[config.mk]
export PLATFORM = ihp-sg13g2
export DESIGN_NAME = core_fetch_flat
export DESIGN_NICKNAME = d
export VERILOG_FILES = /design/src/rtl/core_fetch_if.sv /design/src/rtl/core_fetch.sv /design/src/flat_wrapper.sv
export SDC_FILE = /design/constraint.sdc
export NUM_CORES = 1
export LEC_CHECK = 0
export ABC_AREA = 1
export BUFFER_PORTS_ARGS = -buffer_cell sg13g2_buf_2
export CAP_MARGIN = 15
export CORE_MARGIN = 35
export CORE_UTILIZATION = 50
export CTS_CLUSTER_SIZE = 7
export DETAILED_ROUTE_END_ITERATION = 10
export HOLD_SLACK_MARGIN = 0.1
export PLACE_DENSITY_LB_ADDON = 0.2
export SYNTH_ARGS = -nofsm -noshare
export SYNTH_HDL_FRONTEND = slang
export SYNTH_SLANG_ARGS = --single-unit
[constraint.sdc]
create_clock -name CLK -period 2.55 [get_ports CLK]
set_input_delay 0.51 -clock CLK [delete_from_list [all_inputs] [get_ports CLK]]
set_output_delay 0.51 -clock CLK [all_outputs]
set_load 0.005 [all_outputs]
[src/rtl/core_fetch_if.sv]
// Fetch-unit bundle: instruction-memory request/response, decode handoff, redirect and fault report.
// master = fetch unit, slave = memory/decode/branch side.
interface core_fetch_if;
    logic        FETCH_EN;
    logic        MEM_REQ;
    logic [31:0] MEM_ADDR;
    logic        MEM_VALID;
    logic [31:0] MEM_DATA;
    logic        INST_VALID;
    logic        INST_READY;
    logic [31:0] INST;
    logic [31:0] INST_PC;
    logic        REDIRECT;
    logic [31:0] REDIRECT_PC;
    logic        EXC_MISALIGN;
    logic [31:0] EXC_PC;

    modport master (
        input  FETCH_EN, MEM_VALID, MEM_DATA, INST_READY, REDIRECT, REDIRECT_PC,
        output MEM_REQ, MEM_ADDR, INST_VALID, INST, INST_PC, EXC_MISALIGN, EXC_PC
    );

    modport slave (
        output FETCH_EN, MEM_VALID, MEM_DATA, INST_READY, REDIRECT, REDIRECT_PC,
        input  MEM_REQ, MEM_ADDR, INST_VALID, INST, INST_PC, EXC_MISALIGN, EXC_PC
    );
endinterface

[src/rtl/core_fetch.sv]
// Single-outstanding instruction fetch: 3 cycles/instruction minimum with 1-cycle memory.
// Decode backpressure holds the instruction in HOLD; redirect flushes, draining any in-flight response.
module core_fetch #(
    parameter logic [31:0] RESET_PC = 32'h0000_0000
) (
    input  logic          CLK,
    input  logic          RST,
    core_fetch_if.master  fetch
);

    typedef enum logic [5:0] {
        IDLE  = 6'b000001,
        REQ   = 6'b000010,
        WAIT  = 6'b000100,
        HOLD  = 6'b001000,
        DRAIN = 6'b010000,
        FAULT = 6'b100000
    } state_t;

    state_t      state;
    state_t      resume_state;
    logic [31:0] pc;
    logic        outstanding;
    logic        resp_now;
    logic        pend_after;
    logic        inst_valid;
    logic [31:0] inst;
    logic [31:0] inst_pc;
    logic        exc_misalign;
    logic [31:0] exc_pc;

    assign fetch.MEM_REQ      = (state == REQ);
    assign fetch.MEM_ADDR     = pc;
    assign fetch.INST_VALID   = inst_valid;
    assign fetch.INST         = inst;
    assign fetch.INST_PC      = inst_pc;
    assign fetch.EXC_MISALIGN = exc_misalign;
    assign fetch.EXC_PC       = exc_pc;

    // A request issued in REQ counts as in flight even before the flag is set.
    always_comb begin
        resume_state = fetch.FETCH_EN ? REQ : IDLE;
        resp_now     = fetch.MEM_VALID && (state == WAIT || state == DRAIN || state == FAULT);
        pend_after   = (outstanding || state == REQ) && !resp_now;
    end

    always_ff @(posedge CLK) begin
        if (!RST) begin
            state        <= IDLE;
            pc           <= RESET_PC;
            outstanding  <= 1'b0;
            inst_valid   <= 1'b0;
            inst         <= 32'h0;
            inst_pc      <= 32'h0;
            exc_misalign <= 1'b0;
            exc_pc       <= 32'h0;
        end else if (fetch.REDIRECT) begin
            pc          <= fetch.REDIRECT_PC;
            inst_valid  <= 1'b0;
            outstanding <= pend_after;
            if (fetch.REDIRECT_PC[1:0] != 2'b00) begin
                exc_misalign <= 1'b1;
                exc_pc       <= fetch.REDIRECT_PC;
                state        <= FAULT;
            end else begin
                exc_misalign <= 1'b0;
                state        <= pend_after ? DRAIN : resume_state;
            end
        end else begin
            case (state)
                IDLE: begin
                    if (fetch.FETCH_EN) state <= REQ;
                end
                REQ: begin
                    outstanding <= 1'b1;
                    state       <= WAIT;
                end
                WAIT: begin
                    if (fetch.MEM_VALID) begin
                        inst        <= fetch.MEM_DATA;
                        inst_pc     <= pc;
                        inst_valid  <= 1'b1;
                        outstanding <= 1'b0;
                        state       <= HOLD;
                    end
                end
                HOLD: begin
                    if (inst_valid && fetch.INST_READY) begin
                        pc         <= pc + 32'd4;
                        inst_valid <= 1'b0;
                        state      <= resume_state;
                    end
                end
                DRAIN: begin
                    // The stale response is dropped; INST keeps its old value.
                    if (fetch.MEM_VALID || !outstanding) begin
                        outstanding <= 1'b0;
                        state       <= resume_state;
                    end
                end
                FAULT: begin
                    if (fetch.MEM_VALID) outstanding <= 1'b0;
                end
                default: state <= IDLE;
            endcase
        end
    end

endmodule
[src/flat_wrapper.sv]
// flat-port wrapper written by rule: the top's interface ports become plain ports
module core_fetch_flat 
#(
    parameter logic [31:0] RESET_PC = 32'h0000_0000
)
  (CLK, RST, fetch_FETCH_EN, fetch_MEM_VALID, fetch_MEM_DATA, fetch_INST_READY, fetch_REDIRECT, fetch_REDIRECT_PC, fetch_MEM_REQ, fetch_MEM_ADDR, fetch_INST_VALID, fetch_INST, fetch_INST_PC, fetch_EXC_MISALIGN, fetch_EXC_PC);
  core_fetch_if fetch_i ();
  input  logic CLK;
  input  logic RST;
  input wire logic [$bits(fetch_i.FETCH_EN)-1:0] fetch_FETCH_EN;
  input wire logic [$bits(fetch_i.MEM_VALID)-1:0] fetch_MEM_VALID;
  input wire logic [$bits(fetch_i.MEM_DATA)-1:0] fetch_MEM_DATA;
  input wire logic [$bits(fetch_i.INST_READY)-1:0] fetch_INST_READY;
  input wire logic [$bits(fetch_i.REDIRECT)-1:0] fetch_REDIRECT;
  input wire logic [$bits(fetch_i.REDIRECT_PC)-1:0] fetch_REDIRECT_PC;
  output wire logic [$bits(fetch_i.MEM_REQ)-1:0] fetch_MEM_REQ;
  output wire logic [$bits(fetch_i.MEM_ADDR)-1:0] fetch_MEM_ADDR;
  output wire logic [$bits(fetch_i.INST_VALID)-1:0] fetch_INST_VALID;
  output wire logic [$bits(fetch_i.INST)-1:0] fetch_INST;
  output wire logic [$bits(fetch_i.INST_PC)-1:0] fetch_INST_PC;
  output wire logic [$bits(fetch_i.EXC_MISALIGN)-1:0] fetch_EXC_MISALIGN;
  output wire logic [$bits(fetch_i.EXC_PC)-1:0] fetch_EXC_PC;
  assign fetch_i.FETCH_EN = fetch_FETCH_EN;
  assign fetch_i.MEM_VALID = fetch_MEM_VALID;
  assign fetch_i.MEM_DATA = fetch_MEM_DATA;
  assign fetch_i.INST_READY = fetch_INST_READY;
  assign fetch_i.REDIRECT = fetch_REDIRECT;
  assign fetch_i.REDIRECT_PC = fetch_REDIRECT_PC;
  assign fetch_MEM_REQ = fetch_i.MEM_REQ;
  assign fetch_MEM_ADDR = fetch_i.MEM_ADDR;
  assign fetch_INST_VALID = fetch_i.INST_VALID;
  assign fetch_INST = fetch_i.INST;
  assign fetch_INST_PC = fetch_i.INST_PC;
  assign fetch_EXC_MISALIGN = fetch_i.EXC_MISALIGN;
  assign fetch_EXC_PC = fetch_i.EXC_PC;
  core_fetch #(.RESET_PC(RESET_PC)) u_core (.CLK(CLK), .RST(RST), .fetch(fetch_i));
endmodule
Word level (Yosys, flattened, before mapping)
Index checks and enable logic that the tools add are counted.
{ "totals": {"output_inout_bits": 131, "in_bits": 70, "reg_bits": 137} }
{ "op_classes": {"n_reduce_logical": 22, "mux": 20, "bitwise_logic": 2, "add_sub_neg": 1, "eq_ne": 14} }
{ "op_table": {"columns": ["op", "n"], "rows": [
  ["two-way mux 32 bit", 3],
  ["two-way mux 6 bit", 7],
  ["one-hot mux 6 bit (6 select lines)", 1],
  ["adder 32 x 3 -> 32 bit (second input constant)", 1],
  ["!= test 3 bit (second input constant)", 3],
  ["AND reduction 3 bit", 3],
  ["nonzero test 2 bit", 4],
  ["== test 6 x 1 -> 1 bit (second input constant)", 1],
  ["== test 6 x 2 -> 1 bit (second input constant)", 1],
  ["== test 6 x 3 -> 1 bit (second input constant)", 1],
  ["== test 6 x 4 -> 1 bit (second input constant)", 1],
  ["== test 6 x 5 -> 1 bit (second input constant)", 1],
  ["== test 6 bit (second input constant)", 1],
  ["two-way mux 1 bit", 6],
  ["AND reduction 5 bit", 1],
  ["logical OR 1 bit", 4],
  ["!= test 2 bit (second input constant)", 2],
  ["AND reduction 2 bit", 2],
  ["nonzero test 4 bit", 1],
  ["OR reduction 2 bit", 2],
  ["logical AND 1 bit", 3],
  ["!= test 3 x 1 -> 1 bit (second input constant)", 1],
  ["!= test 3 x 2 -> 1 bit (second input constant)", 1],
  ["one-hot mux 1 bit (3 select lines)", 1],
  ["5 further kinds", 7]
]} }

Logic depth before layout (Yosys ltp)
Gate-level depths: netlist (run 1).
{ "depth": {"ltp_word": 9, "mapped_depth": 15, "ltp_nobuf": 14} }

Worst setup path before layout (run 1)
No wires, ideal clock.
{ "synth_path": {"path_type": "register to register", "startpoint": "register u_core.pc[3], in the netlist u_core.fetch.MEM_ADDR[3]", "endpoint": "register u_core.pc[31], in the netlist u_core.fetch.MEM_ADDR[31]", "synth_period_minus_slack_ns": 1.964, "setup_ns": 0.120, "arrival_ns": 1.843, "n_path_buf": 1, "slack_ns": 0.586, "path_stages_with_launch": 16, "required_ns": 2.430, "cell_sequence": "dfrbpq_1 nand2_2 nor3_2 nand4_1 nor3_2 nand4_1 nor3_2 nand3_1 nor3_2 nand3_1 buf_4 nor3_2 nand2_1 nand2_1 nand3_1 nand2_1"} }
{ "synth_between": {"elab_chain_cells": 4} }
{ "synth_lines": {"columns": ["item", "line", "rtl"], "rows": [
  ["start: declaration", "core_fetch.sv:22", "logic [31:0] pc;"],
  ["start signal: assignment", "core_fetch.sv:58", "pc <= fetch.REDIRECT_PC;"],
  ["start signal: assignment", "core_fetch.sv:89", "pc <= pc + 32'd4;"],
  ["adder 32 x 3 -> 32 bit", "core_fetch.sv:89", null],
  ["two-way mux 32 bit", "core_fetch.sv:88", "if (inst_valid && fetch.INST_READY) begin"],
  ["two-way mux 32 bit", "core_fetch.sv:70", "case (state)"],
  ["two-way mux 32 bit", "core_fetch.sv:57", "end else if (fetch.REDIRECT) begin"]
]} }
No other way between the ends. The select of a mux whose other input is x is not followed.
A chain may end at the register's enable or synchronous reset.

Worst setup path after layout (run 1)
{ "layout_path": {"startpoint": "register u_core.pc[4], in the netlist u_core.fetch.MEM_ADDR[4]", "endpoint": "register u_core.pc[27], in the netlist u_core.fetch.MEM_ADDR[27]"} }
The elaborated chain is that of the path after synthesis.

==> load_flow_metrics.sql, run 1 <==
INSERT INTO impl_metrics (metric_group, metric, value, unit) VALUES
('timing', 'worst_hold_margin', '0.282', 'ns'),
('yosys', 'yosys_warnings', '1', ''),
('global_routing', 'grt_pass1_vias', '5995', ''),
('run_status', 'outcome', 'finished with violations', ''),
('timing', 'setup-tns-final', '0', 'ns'),
('yosys', 'postSynthCellCount', '743', ''),
('critical_path', 'cp.required', '2.79', 'ns'),
('routing', 'drt_pass1_iterations', '4', ''),
('die', 'fp.dieArea', '49500', 'um2'),
('hold_path', 'worstHoldEndpoint', 'u_core.fetch.INST[1]', ''),
('place', 'detailedPlace.worstSlack', '0.107', 'ns'),
('die', 'die_height', '222', 'um'),
('global_routing', 'antenna_found_initial', '0', ''),
('clock_network', 'tritoncts', 'done', ''),
('place', 'placement.io_buffers', '200', ''),
('hold_path', 'holdPathStages', '2', ''),
('clock_network', 'h_tree_lvl_count', '5', ''),
('critical_path', 'worst_setup_path_start_kind', 'register', ''),
('yosys', 'seq_area_frac_synth', '0.578', ''),
('power_and_ir_drop', 'power.density', '370', 'nW/um2'),
('place', 'finalWeightedCongestion', '0.585', ''),
('die', 'number_of_top_level_pins', '201', ''),
('clock_network', 'worst_setup_hold_path_clk_slew', '0.03', 'ns'),
('clock_network', 'cts_root_buffer', 'buf_8', ''),
('timing', 'clock_skew', '0.00567', 'ns'),
('yosys', 'postSynthAreaPerCell', '15.6', 'um2'),
('place', 'dp_hpwl', '25000', 'um'),
('run_status', 'violated_checks', 'max-fanout violations', ''),
('critical_path', 'worstReg2RegEnd', 'u_core.fetch.MEM_ADDR[27]', ''),
('cells_and_area', 'leading_cell_type_in_the_layout_fill_and_taps_excluded', 'buf_2', ''),
('power_and_ir_drop', 'leakagePower', '498', 'nW'),
('clock_network', 'cts_made_buffers', '49', ''),
('timing', 'worst-slew-pin-transition', '0.398', 'ns'),
('routing', 'route.detailed.wl_per_inst', '26.6', 'um'),
('die', 'core-area', '22400', 'um2'),
('critical_path', 'critPathKind', 'reg -> reg', ''),
('place', 'dpl-instance-area', '14600', 'um2'),
('clock_network', 'clockBufferDepth', '3', ''),
('yosys', 'number_of_register_bits_inferred_by_synthesis', '137', ''),
('clock_network', 'cts.repair.resized', '0', ''),
('cells_and_area', 'area_growth_syn_to_layout', '39.1', '%'),
('job', 'cap_violations', '0', ''),
('critical_path', 'cpMostUsedCell', 'nor3_2', ''),
('timing', 'final.min_clock_period', '2.30', 'ns'),
('place', 'dp_cells', '1099', ''),
('clock_network', 'clk-insertion-delay-late', '0.37', 'ns'),
('die', 'horizontal_die_dimension', '222', 'um'),
('critical_path', 'reg2regPathDepth', '16', ''),
('die', 'core.rowCount', '39', ''),
('die', 'well_tap_count', '0', ''),
('critical_path', 'critical_path.endpoint_type', 'register', ''),
('global_routing', 'grt_first_pass_wirelength', '44100', 'um'),
('cells_and_area', 'antenna_cells_inserted', '0', ''),
('critical_path', 'timing.critical_path.max_delay_family', 'simple AND/OR/NAND/NOR gates', ''),
('timing', 'max_freq', '435', 'MHz'),
('routing', 'via_count', '6050', ''),
('die', 'start_util', '0.518', ''),
('routing', 'route.detailed.drc', '0', ''),
('critical_path', 'buffers_and_inverters_on_the_worst_path', '4', ''),
('power_and_ir_drop', 'fin_total_pwr', '5.97', 'mW'),
('clock_network', 'clock-sinks', '137', ''),
('routing', 'postRouteAntennaNets', '0', ''),
('critical_path', 'critical_path_cell_by_cell', 'inv_1 > nor3_2 > nand4_1 > nor3_2 > nand4_1 > buf_2 > nor3_2 > nand3_1 > nor3_2 > nand3_1 > buf_4 > inv_2 > nand2_1 > nand2b_1 > nand3_1 > a21oi_1', ''),
('timing', 'worst_slew_margin_rel', '0.841', ''),
('timing', 'pins_over_their_fanout_limit', '1', ''),
('critical_path', 'crit_path_top_delay_cell', 'dfrbpq_1', ''),
('yosys', 'synth.distinct_cells', '23', ''),
('hold_path', 'hold_start', 'u_core.fetch.INST[1]', ''),
('critical_path', 'max_stage_delay', '0.22', 'ns'),
('cells_and_area', 'final_layout_size_suffix_gt1_frac', '0.222', ''),
('cells_and_area', 'total_of_fill_cells_in_the_finished_design', '1056', '');
[registers in the layout, summed over array words and instances (netlist names)]
name                       count
u_core.fetch.MEM_ADDR         32
u_core.fetch.INST_PC          32
u_core.outstanding             1
u_core.fetch.EXC_PC           32
u_core.state                   6
u_core.fetch.INST_VALID        1
u_core.fetch.INST             32
u_core.fetch.EXC_MISALIGN      1
[Yosys cell counts, drive strengths merged]
library cell / number / area [um2]
inv: 145 / 791
a21oi: 138 / 1250
dfrbpq: 137 / 6710
o21ai: 121 / 1100
buf: 46 / 341
nand2: 40 / 294
nor2: 34 / 247
a22oi: 20 / 217
nand3: 18 / 163
nor3: 11 / 136
nand2b: 9 / 81.6
nand4: 7 / 76.2
nand3b: 5 / 63.5
xnor2: 4 / 58.1
nor4: 3 / 32.7
and3: 2 / 25.4
a221oi: 1 / 14.5
or2: 1 / 9.07
tiehi: 1 / 7.26
[metal layers]
metal,vias to the layer above,GRT usage,wire (um)
Metal3,105,0.129,13800
Metal4,0,0.00335,830
Metal1,3261,-,-
Metal5,-,0,0
Metal2,2684,0.199,16200
[worst max-delay path by stage]
stage / depth (start not counted) / end / slack [ns] / from
CTS: 14 / u_core.fetch.MEM_ADDR[31] / 0.07 / u_core.fetch.MEM_ADDR[4]
detailed placement: 14 / u_core.fetch.MEM_ADDR[31] / 0.11 / u_core.fetch.MEM_ADDR[4]
global placement: 14 / u_core.fetch.MEM_ADDR[31] / 0.25 / u_core.fetch.MEM_ADDR[3]
finish: 16 / u_core.fetch.MEM_ADDR[27] / 0.25 / u_core.fetch.MEM_ADDR[4]
global route: 16 / u_core.fetch.MEM_ADDR[27] / 0.02 / u_core.fetch.MEM_ADDR[4]
floorplan: 15 / u_core.fetch.MEM_ADDR[31] / 0.59 / u_core.fetch.MEM_ADDR[3]
[power breakdown]
group | total, mW | internal (mW) | switching [mW]
Combinational | 0.297 | 0.116 | 0.181
Sequential | 3.04 | 2.99 | 0.0409
Clock | 2.64 | 1.87 | 0.772
[layout make-up]
| type | count | area (um2) | area share |
|---|---|---|---|
| clock buffers | 49 | 1500 | 0.0931 |
| clock inverters | 9 | 49.0 | 0.00303 |
| inverters | 145 | 791 | 0.0490 |
| multi-input cells | 414 | 3770 | 0.233 |
| flip-flops and latches | 137 | 6710 | 0.415 |
| tie cells | 137 | 994 | 0.0615 |
| repair buffers | 271 | 2340 | 0.145 |
[timing repair]
action,in CTS,in global routing
endpoints found under the setup margin,0,7
hold endpoints to repair,0,0
setup buffers,0,5
[cell families after synthesis]
family | after synthesis | synth area share
xor+xnor | 4 | 0.00500
simple gates | 130 | 0.0971
compound gates | 280 | 0.222
buf+inv | 191 | 0.0974
other cells | 1 | 0.000625
flops | 137 | 0.578
[tightest hold or removal path, cell delays in order (launching register included)]
cell,delay (ns)
dfrbpq_1,0.17
inv_1,0.03
a21oi_1,0.05
Power figures use the tool's default switching activity.
==> inputs of run 2 (changes only) <==
--- a/config.mk
+++ b/config.mk
@@ -9,7 +9,7 @@
 export BUFFER_PORTS_ARGS = -buffer_cell sg13g2_buf_2
 export CAP_MARGIN = 15
 export CORE_MARGIN = 35
-export CORE_UTILIZATION = 50
+export CORE_UTILIZATION = 35
 export CTS_CLUSTER_SIZE = 7
 export DETAILED_ROUTE_END_ITERATION = 10
 export HOLD_SLACK_MARGIN = 0.1
==> load_flow_metrics.sql, run 2 (synthesis gave the netlist of run 1 again) <==
INSERT INTO impl_metrics (metric_group, metric, value, unit) VALUES
('hold_path', 'hp-class', 'reg -> reg', ''),
('critical_path', 'cpMostUsedCell', 'nor3_2', ''),
('die', 'number_of_top_level_pins', '201', ''),
('cells_and_area', 'final_core_util', '0.500', ''),
('cells_and_area', 'area_growth_syn_to_layout', '39.1', '%'),
('routing', 'avgViaCountPerCell', '5.18', ''),
('routing', 'metal3_wire_length', '15300', 'um'),
('timing', 'clock_skew', '0.00538', 'ns'),
('critical_path', 'crit_path_top_delay_cell', 'nand4_1', ''),
('cells_and_area', 'leading_cell_type_in_the_layout_fill_and_taps_excluded', 'buf_2', ''),
('place', 'placement.io_buffers', '200', ''),
('timing', 'rsz0062_at_grt', 'false', ''),
('clock_network', 'cts_root_buffer', 'buf_8', ''),
('timing', 'final-max-slew-violation-count', '0', ''),
('critical_path', 'critPathKind', 'reg -> reg', ''),
('global_routing', 'grt_start_max_net_pins', '17', ''),
('place', 'finalWeightedCongestion', '0.572', ''),
('timing', 'final.min_clock_period', '2.27', 'ns'),
('timing', 'max_freq', '441', 'MHz'),
('routing', 'drt_pass1_iterations', '4', ''),
('die', 'start_util', '0.360', ''),
('place', 'dp_hpwl', '26200', 'um'),
('global_routing', 'antenna_found_initial', '0', ''),
('cells_and_area', 'final-instance-count-excl-fill', '1162', ''),
('job', 'cap_violations', '0', ''),
('timing', 'worst_hold_margin', '0.283', 'ns'),
('global_routing', 'grt_pass1_vias', '6091', ''),
('timing', 'final_report_setup_violation_count', '0', ''),
('place', 'dp_cells', '1103', ''),
('die', 'horizontal_die_dimension', '252', 'um'),
('global_routing', 'grt_first_pass_wirelength', '45900', 'um'),
('timing', 'worst-slew-pin-transition', '0.433', 'ns'),
('cells_and_area', 'layout_common_cells', '202 x buf_2, 153 x inv_1, 138 x a21oi_1, 137 x dfrbpq_1, 137 x tiehi', ''),
('cells_and_area', 'finalInstanceArea', '16200', 'um2'),
('critical_path', 'buffers_and_inverters_on_the_worst_path', '2', ''),
('global_routing', 'groute.usage.overall', '0.0649', ''),
('clock_network', 'cts.hold.buffers_added', '0', ''),
('critical_path', 'critical_path_cell_by_cell', 'inv_1 > nor3_2 > nand4_1 > nor3_2 > nand4_1 > nor3_2 > nand3_1 > nor3_2 > nand3_1 > buf_4 > nor3_2 > nand2_1 > nand2_1 > nand3_1 > nand2_1', ''),
('critical_path', 'critical_path_peak_fanout', '5', ''),
('cells_and_area', 'design.final.nets', '1225', ''),
('timing', 'post-route-period-util', '0.890', ''),
('clock_network', 'clock-sinks', '137', ''),
('clock_network', 'h_tree_lvl_count', '5', ''),
('critical_path', 'critical_path.endpoint_type', 'register', ''),
('cells_and_area', 'antenna_cells_inserted', '0', ''),
('global_routing', 'gr-total-overflow', '0', ''),
('die', 'fp.dieArea', '63600', 'um2'),
('critical_path', 'max_stage_delay', '0.24', 'ns'),
('die', 'core-area', '32300', 'um2'),
('place', 'dpl-instance-area', '14600', 'um2'),
('critical_path', 'timing.critical_path.arrival', '2.51', 'ns'),
('routing', 'routed_wl', '32000', 'um'),
('die', 'die_height', '252', 'um'),
('die', 'well_tap_count', '0', ''),
('critical_path', 'timing.critical_path.max_delay_family', 'simple AND/OR/NAND/NOR gates', ''),
('routing', 'route.detailed.wl_per_inst', '27.6', 'um'),
('clock_network', 'cts.repair.resized', '0', ''),
('timing', 'setup-tns-final', '0', 'ns'),
('routing', 'metal2Wirelength', '16200', 'um'),
('run_status', 'violated_checks', 'max-fanout violations', ''),
('clock_network', 'tritoncts', 'done', ''),
('timing', 'timing.final.hold_violations', '0', ''),
('power_and_ir_drop', 'peakVddDrop', '4.00', 'mV'),
('clock_network', 'worst_setup_hold_path_clk_slew', '0.03', 'ns'),
('run_status', 'outcome', 'finished with violations', ''),
('die', 'core.rowCount', '47', ''),
('power_and_ir_drop', 'power.density', '370', 'nW/um2'),
('routing', 'via_count', '6021', ''),
('clock_network', 'clk-insertion-delay-late', '0.37', 'ns'),
('timing', 'pins_over_their_fanout_limit', '1', ''),
('clock_network', 'clockBufferDepth', '3', ''),
('routing', 'wl_metal4', '489', 'um'),
('routing', 'initialDrtViolationCount', '240', ''),
('routing', 'postRouteAntennaNets', '0', ''),
('critical_path', 'worst_setup_path_start_kind', 'register', ''),
('timing', 'worst_slew_margin_rel', '0.827', ''),
('routing', 'route.detailed.drc', '0', ''),
('power_and_ir_drop', 'leakagePower', '1100', 'nW'),
('critical_path', 'cp.required', '2.80', 'ns'),
('cells_and_area', 'final_layout_size_suffix_gt1_frac', '0.224', ''),
('clock_network', 'cts_made_buffers', '49', '');
run 2: cell count changes in the layout (fill, tap and decap cells not counted):
| cell | before | now |
|---|---|---|
| buf_2 | 201 | 202 |
| buf_1 | 69 | 67 |
| buf_4 | 1 | 2 |
run 2: final timing paths:
| kind | from | end | slack, ns | depth (start not counted) |
|---|---|---|---|---|
| worst max-delay path | u_core.fetch.MEM_ADDR[4] | u_core.fetch.MEM_ADDR[31] | 0.28 | 15 |
| worst min-delay path | u_core.fetch.INST[9] | u_core.fetch.INST[9] | 0.28 | 2 |
| worst max register to register | u_core.fetch.MEM_ADDR[4] | u_core.fetch.MEM_ADDR[31] | 0.28 | 15 |
| worst min register to register | u_core.fetch.INST[9] | u_core.fetch.INST[9] | 0.28 | 2 |
run 2: tightest hold or removal path, stage by stage (launching register included):
cell,delay [ns]
dfrbpq_1,0.17
inv_1,0.03
a21oi_1,0.05
run 2: repair_timing:
| item | CTS | global route |
|---|---|---|
| setup buffers | 0 | 1 |
| hold endpoints to repair | 0 | 0 |
| setup endpoints to repair | 0 | 4 |
run 2: metal layers:
layer	global-route usage	share of wire
Metal4	0	0.015
Metal2	0.149	0.51
Metal5	0	0
Metal3	0.114	0.48
run 2: layout make-up:
class                   count  area, um2
fillers                  1935      16200
repair buffers            271       2350
multi-input cells         414       3770
clock buffers              49       1500
clock inverters             9       49.0
inverters                 145        791
flip-flops and latches    137       6710
tie cells                 137        994
run 2: metrics by stage:
stage / power (mW) / setup slack (ns)
final: 5.99 / 0.281
after global routing: 6.19 / 0.0206
after CTS: 6.04 / 0.168
after detailed placement: 3.36 / 0.187
after global placement: 3.35 / 0.242
after floorplan: 3.19 / 0.586
run 2: report_power, final:
part           internal, mW  total [mW]  switching, mW
sequential             2.99        3.03         0.0394
combinational         0.117       0.298          0.181
clock                  1.87        2.66          0.788
==> inputs of run 3 (changes only) <==
--- a/config.mk
+++ b/config.mk
@@ -9,7 +9,7 @@
 export BUFFER_PORTS_ARGS = -buffer_cell sg13g2_buf_2
 export CAP_MARGIN = 15
 export CORE_MARGIN = 35
-export CORE_UTILIZATION = 35
+export CORE_UTILIZATION = 51
 export CTS_CLUSTER_SIZE = 7
 export DETAILED_ROUTE_END_ITERATION = 10
 export HOLD_SLACK_MARGIN = 0.1
==> constraint.sdc (replaced) <==
create_clock -name CLK -period 2.55 [get_ports CLK]
set_input_delay 0.51 -clock CLK [delete_from_list [all_inputs] [get_ports CLK]]
set_output_delay 0.51 -clock CLK [all_outputs]
set_load 0.1 [all_outputs]
==> load_flow_metrics.sql, run 3 (synthesis gave the netlist of run 1 again) <==
INSERT INTO impl_metrics (metric_group, metric, value, unit) VALUES
('clock_network', 'cts_made_buffers', '49', ''),
('routing', 'via_count', '6142', ''),
('power_and_ir_drop', 'peakVddDrop', '13.7', 'mV'),
('run_status', 'outcome', 'finished with violations', ''),
('die', 'start_util', '0.523', ''),
('critical_path', 'critical_path.endpoint_type', 'register', ''),
('run_status', 'violated_checks', 'max-fanout violations', ''),
('cells_and_area', 'antenna_cells_inserted', '0', ''),
('timing', 'pins_over_their_fanout_limit', '1', ''),
('timing', 'worst-slew-pin-transition', '0.370', 'ns'),
('timing', 'worst_slew_margin_rel', '0.852', ''),
('cells_and_area', 'final_layout_size_suffix_gt1_frac', '0.222', ''),
('timing', 'timing.final.hold_violations', '0', ''),
('global_routing', 'grt_first_pass_wirelength', '43700', 'um'),
('routing', 'routed_wl', '30200', 'um'),
('place', 'placement.io_buffers', '200', ''),
('cells_and_area', 'area_growth_syn_to_layout', '39.0', '%'),
('clock_network', 'cts_root_buffer', 'buf_8', ''),
('die', 'die_height', '221', 'um'),
('critical_path', 'timing.reg2reg.setup_slack', '0.22', 'ns'),
('routing', 'postRouteAntennaNets', '0', ''),
('global_routing', 'groute.usage.overall', '0.0805', ''),
('power_and_ir_drop', 'leakagePower', '484', 'nW'),
('global_routing', 'grt_pass1_vias', '5988', ''),
('clock_network', 'tritoncts', 'done', ''),
('critical_path', 'cp.required', '2.79', 'ns'),
('critical_path', 'critical_path_peak_fanout', '5', ''),
('global_routing', 'grt_start_max_net_pins', '17', ''),
('power_and_ir_drop', 'power.density', '384', 'nW/um2'),
('place', 'finalWeightedCongestion', '0.588', ''),
('cells_and_area', 'design.final.nets', '1224', ''),
('clock_network', 'clk-insertion-delay-late', '0.38', 'ns'),
('clock_network', 'h_tree_lvl_count', '5', ''),
('die', 'core.rowCount', '39', ''),
('timing', 'clock_skew', '0.0179', 'ns'),
('die', 'well_tap_count', '0', ''),
('timing', 'final-max-slew-violation-count', '0', ''),
('critical_path', 'critPathKind', 'reg -> reg', ''),
('timing', 'max_freq', '429', 'MHz'),
('place', 'detailedPlace.worstSlack', '0.142', 'ns'),
('cells_and_area', 'total_of_fill_cells_in_the_finished_design', '1052', ''),
('timing', 'setup_ws', '0.217', 'ns'),
('place', 'dp_hpwl', '24400', 'um'),
('clock_network', 'clock-sinks', '137', ''),
('global_routing', 'gr-total-overflow', '0', ''),
('routing', 'avgViaCountPerCell', '5.29', ''),
('routing', 'drt_pass1_iterations', '4', ''),
('timing', 'final_report_setup_violation_count', '0', ''),
('routing', 'route.detailed.drc', '0', ''),
('power_and_ir_drop', 'fin_total_pwr', '6.20', 'mW'),
('die', 'horizontal_die_dimension', '221', 'um'),
('job', 'cap_violations', '0', ''),
('die', 'core-area', '22200', 'um2'),
('global_routing', 'antenna_found_initial', '0', ''),
('cells_and_area', 'finalInstanceArea', '16200', 'um2'),
('timing', 'final.min_clock_period', '2.33', 'ns'),
('critical_path', 'timing.critical_path.arrival', '2.57', 'ns'),
('die', 'fp.dieArea', '48800', 'um2'),
('clock_network', 'worst_setup_hold_path_clk_slew', '0.03', 'ns'),
('hold_path', 'hp-class', 'reg -> reg', ''),
('routing', 'route.detailed.wl_per_inst', '26.0', 'um'),
('die', 'number_of_top_level_pins', '201', ''),
('routing', 'initialDrtViolationCount', '323', ''),
('timing', 'post-route-period-util', '0.915', ''),
('place', 'dpl-instance-area', '14600', 'um2'),
('cells_and_area', 'layout_common_cells', '201 x buf_2, 153 x inv_1, 138 x a21oi_1, 137 x dfrbpq_1, 137 x tiehi', ''),
('clock_network', 'clockBufferDepth', '3', ''),
('cells_and_area', 'leading_cell_type_in_the_layout_fill_and_taps_excluded', 'buf_2', ''),
('critical_path', 'worst_setup_path_start_kind', 'register', '');
run 3: cell count changes in the layout (fill, tap and decap cells not counted), sizes merged:
cell	change
buf	-1
run 3: power breakdown:
group          total, mW  switching, mW  internal, mW
combinational      0.520          0.403         0.118
clock               2.65          0.780          1.87
sequential          3.04         0.0408          2.99
total               6.20           1.22          4.98
run 3: cell type report:
cell class,count,area [um2],area share
clock buffer,49,1500,0.0931
clock inverter,9,49.0,0.00303
inverter,145,791,0.0490
multi-input combinational,414,3770,0.233
sequential,137,6710,0.416
tie,137,994,0.0616
timing repair buffer,270,2330,0.144
run 3: worst paths after layout:
path / start / cells past startpoint / end
max: u_core.fetch.MEM_ADDR[3] / 16 / u_core.fetch.MEM_ADDR[31]
min: u_core.fetch.EXC_PC[27] / 2 / u_core.fetch.EXC_PC[27]
max reg2reg: u_core.fetch.MEM_ADDR[3] / 16 / u_core.fetch.MEM_ADDR[31]
min reg2reg: u_core.fetch.EXC_PC[27] / 2 / u_core.fetch.EXC_PC[27]
run 3: what timing repair did:
item,in CTS,in global routing
setup buffers,0,4
hold buffers,0,0
resized for setup,0,0
endpoints found under the setup margin,0,7
run 3: metrics by stage:
step                      hold slack, ns   util  setup TNS (ns)  instances
after floorplan                    0.289      -               0        879
after global placement             0.274  0.655               0       1099
after detailed placement           0.278  0.655               0       1099
after CTS                          0.286  0.725               0       1157
after global routing               0.287  0.727         -0.0833       1161
final                              0.283  0.727               0       1161
run 3: critical path, stage by stage, from the launching register on:
cell      delay (ns)
dfrbpq_1        0.21
nand2_2         0.10
nor3_2          0.13
nand4_1         0.26
nor3_2          0.16
nand4_1         0.15
buf_2           0.12
nor3_2          0.14
nand3_1         0.21
nor3_2          0.17
nand3_1         0.12
buf_4           0.11
nor3_2          0.10
nand2_1         0.07
nand2_1         0.05
nand3_1         0.07
nand2_1         0.04
run 3: layer usage:
metal   wire (um)  up-vias  track usage
Metal4        477        0            0
Metal2      15900     2777        0.196
Metal1          -     3252            -
Metal3      13800      113        0.132
Metal5          0        -            0
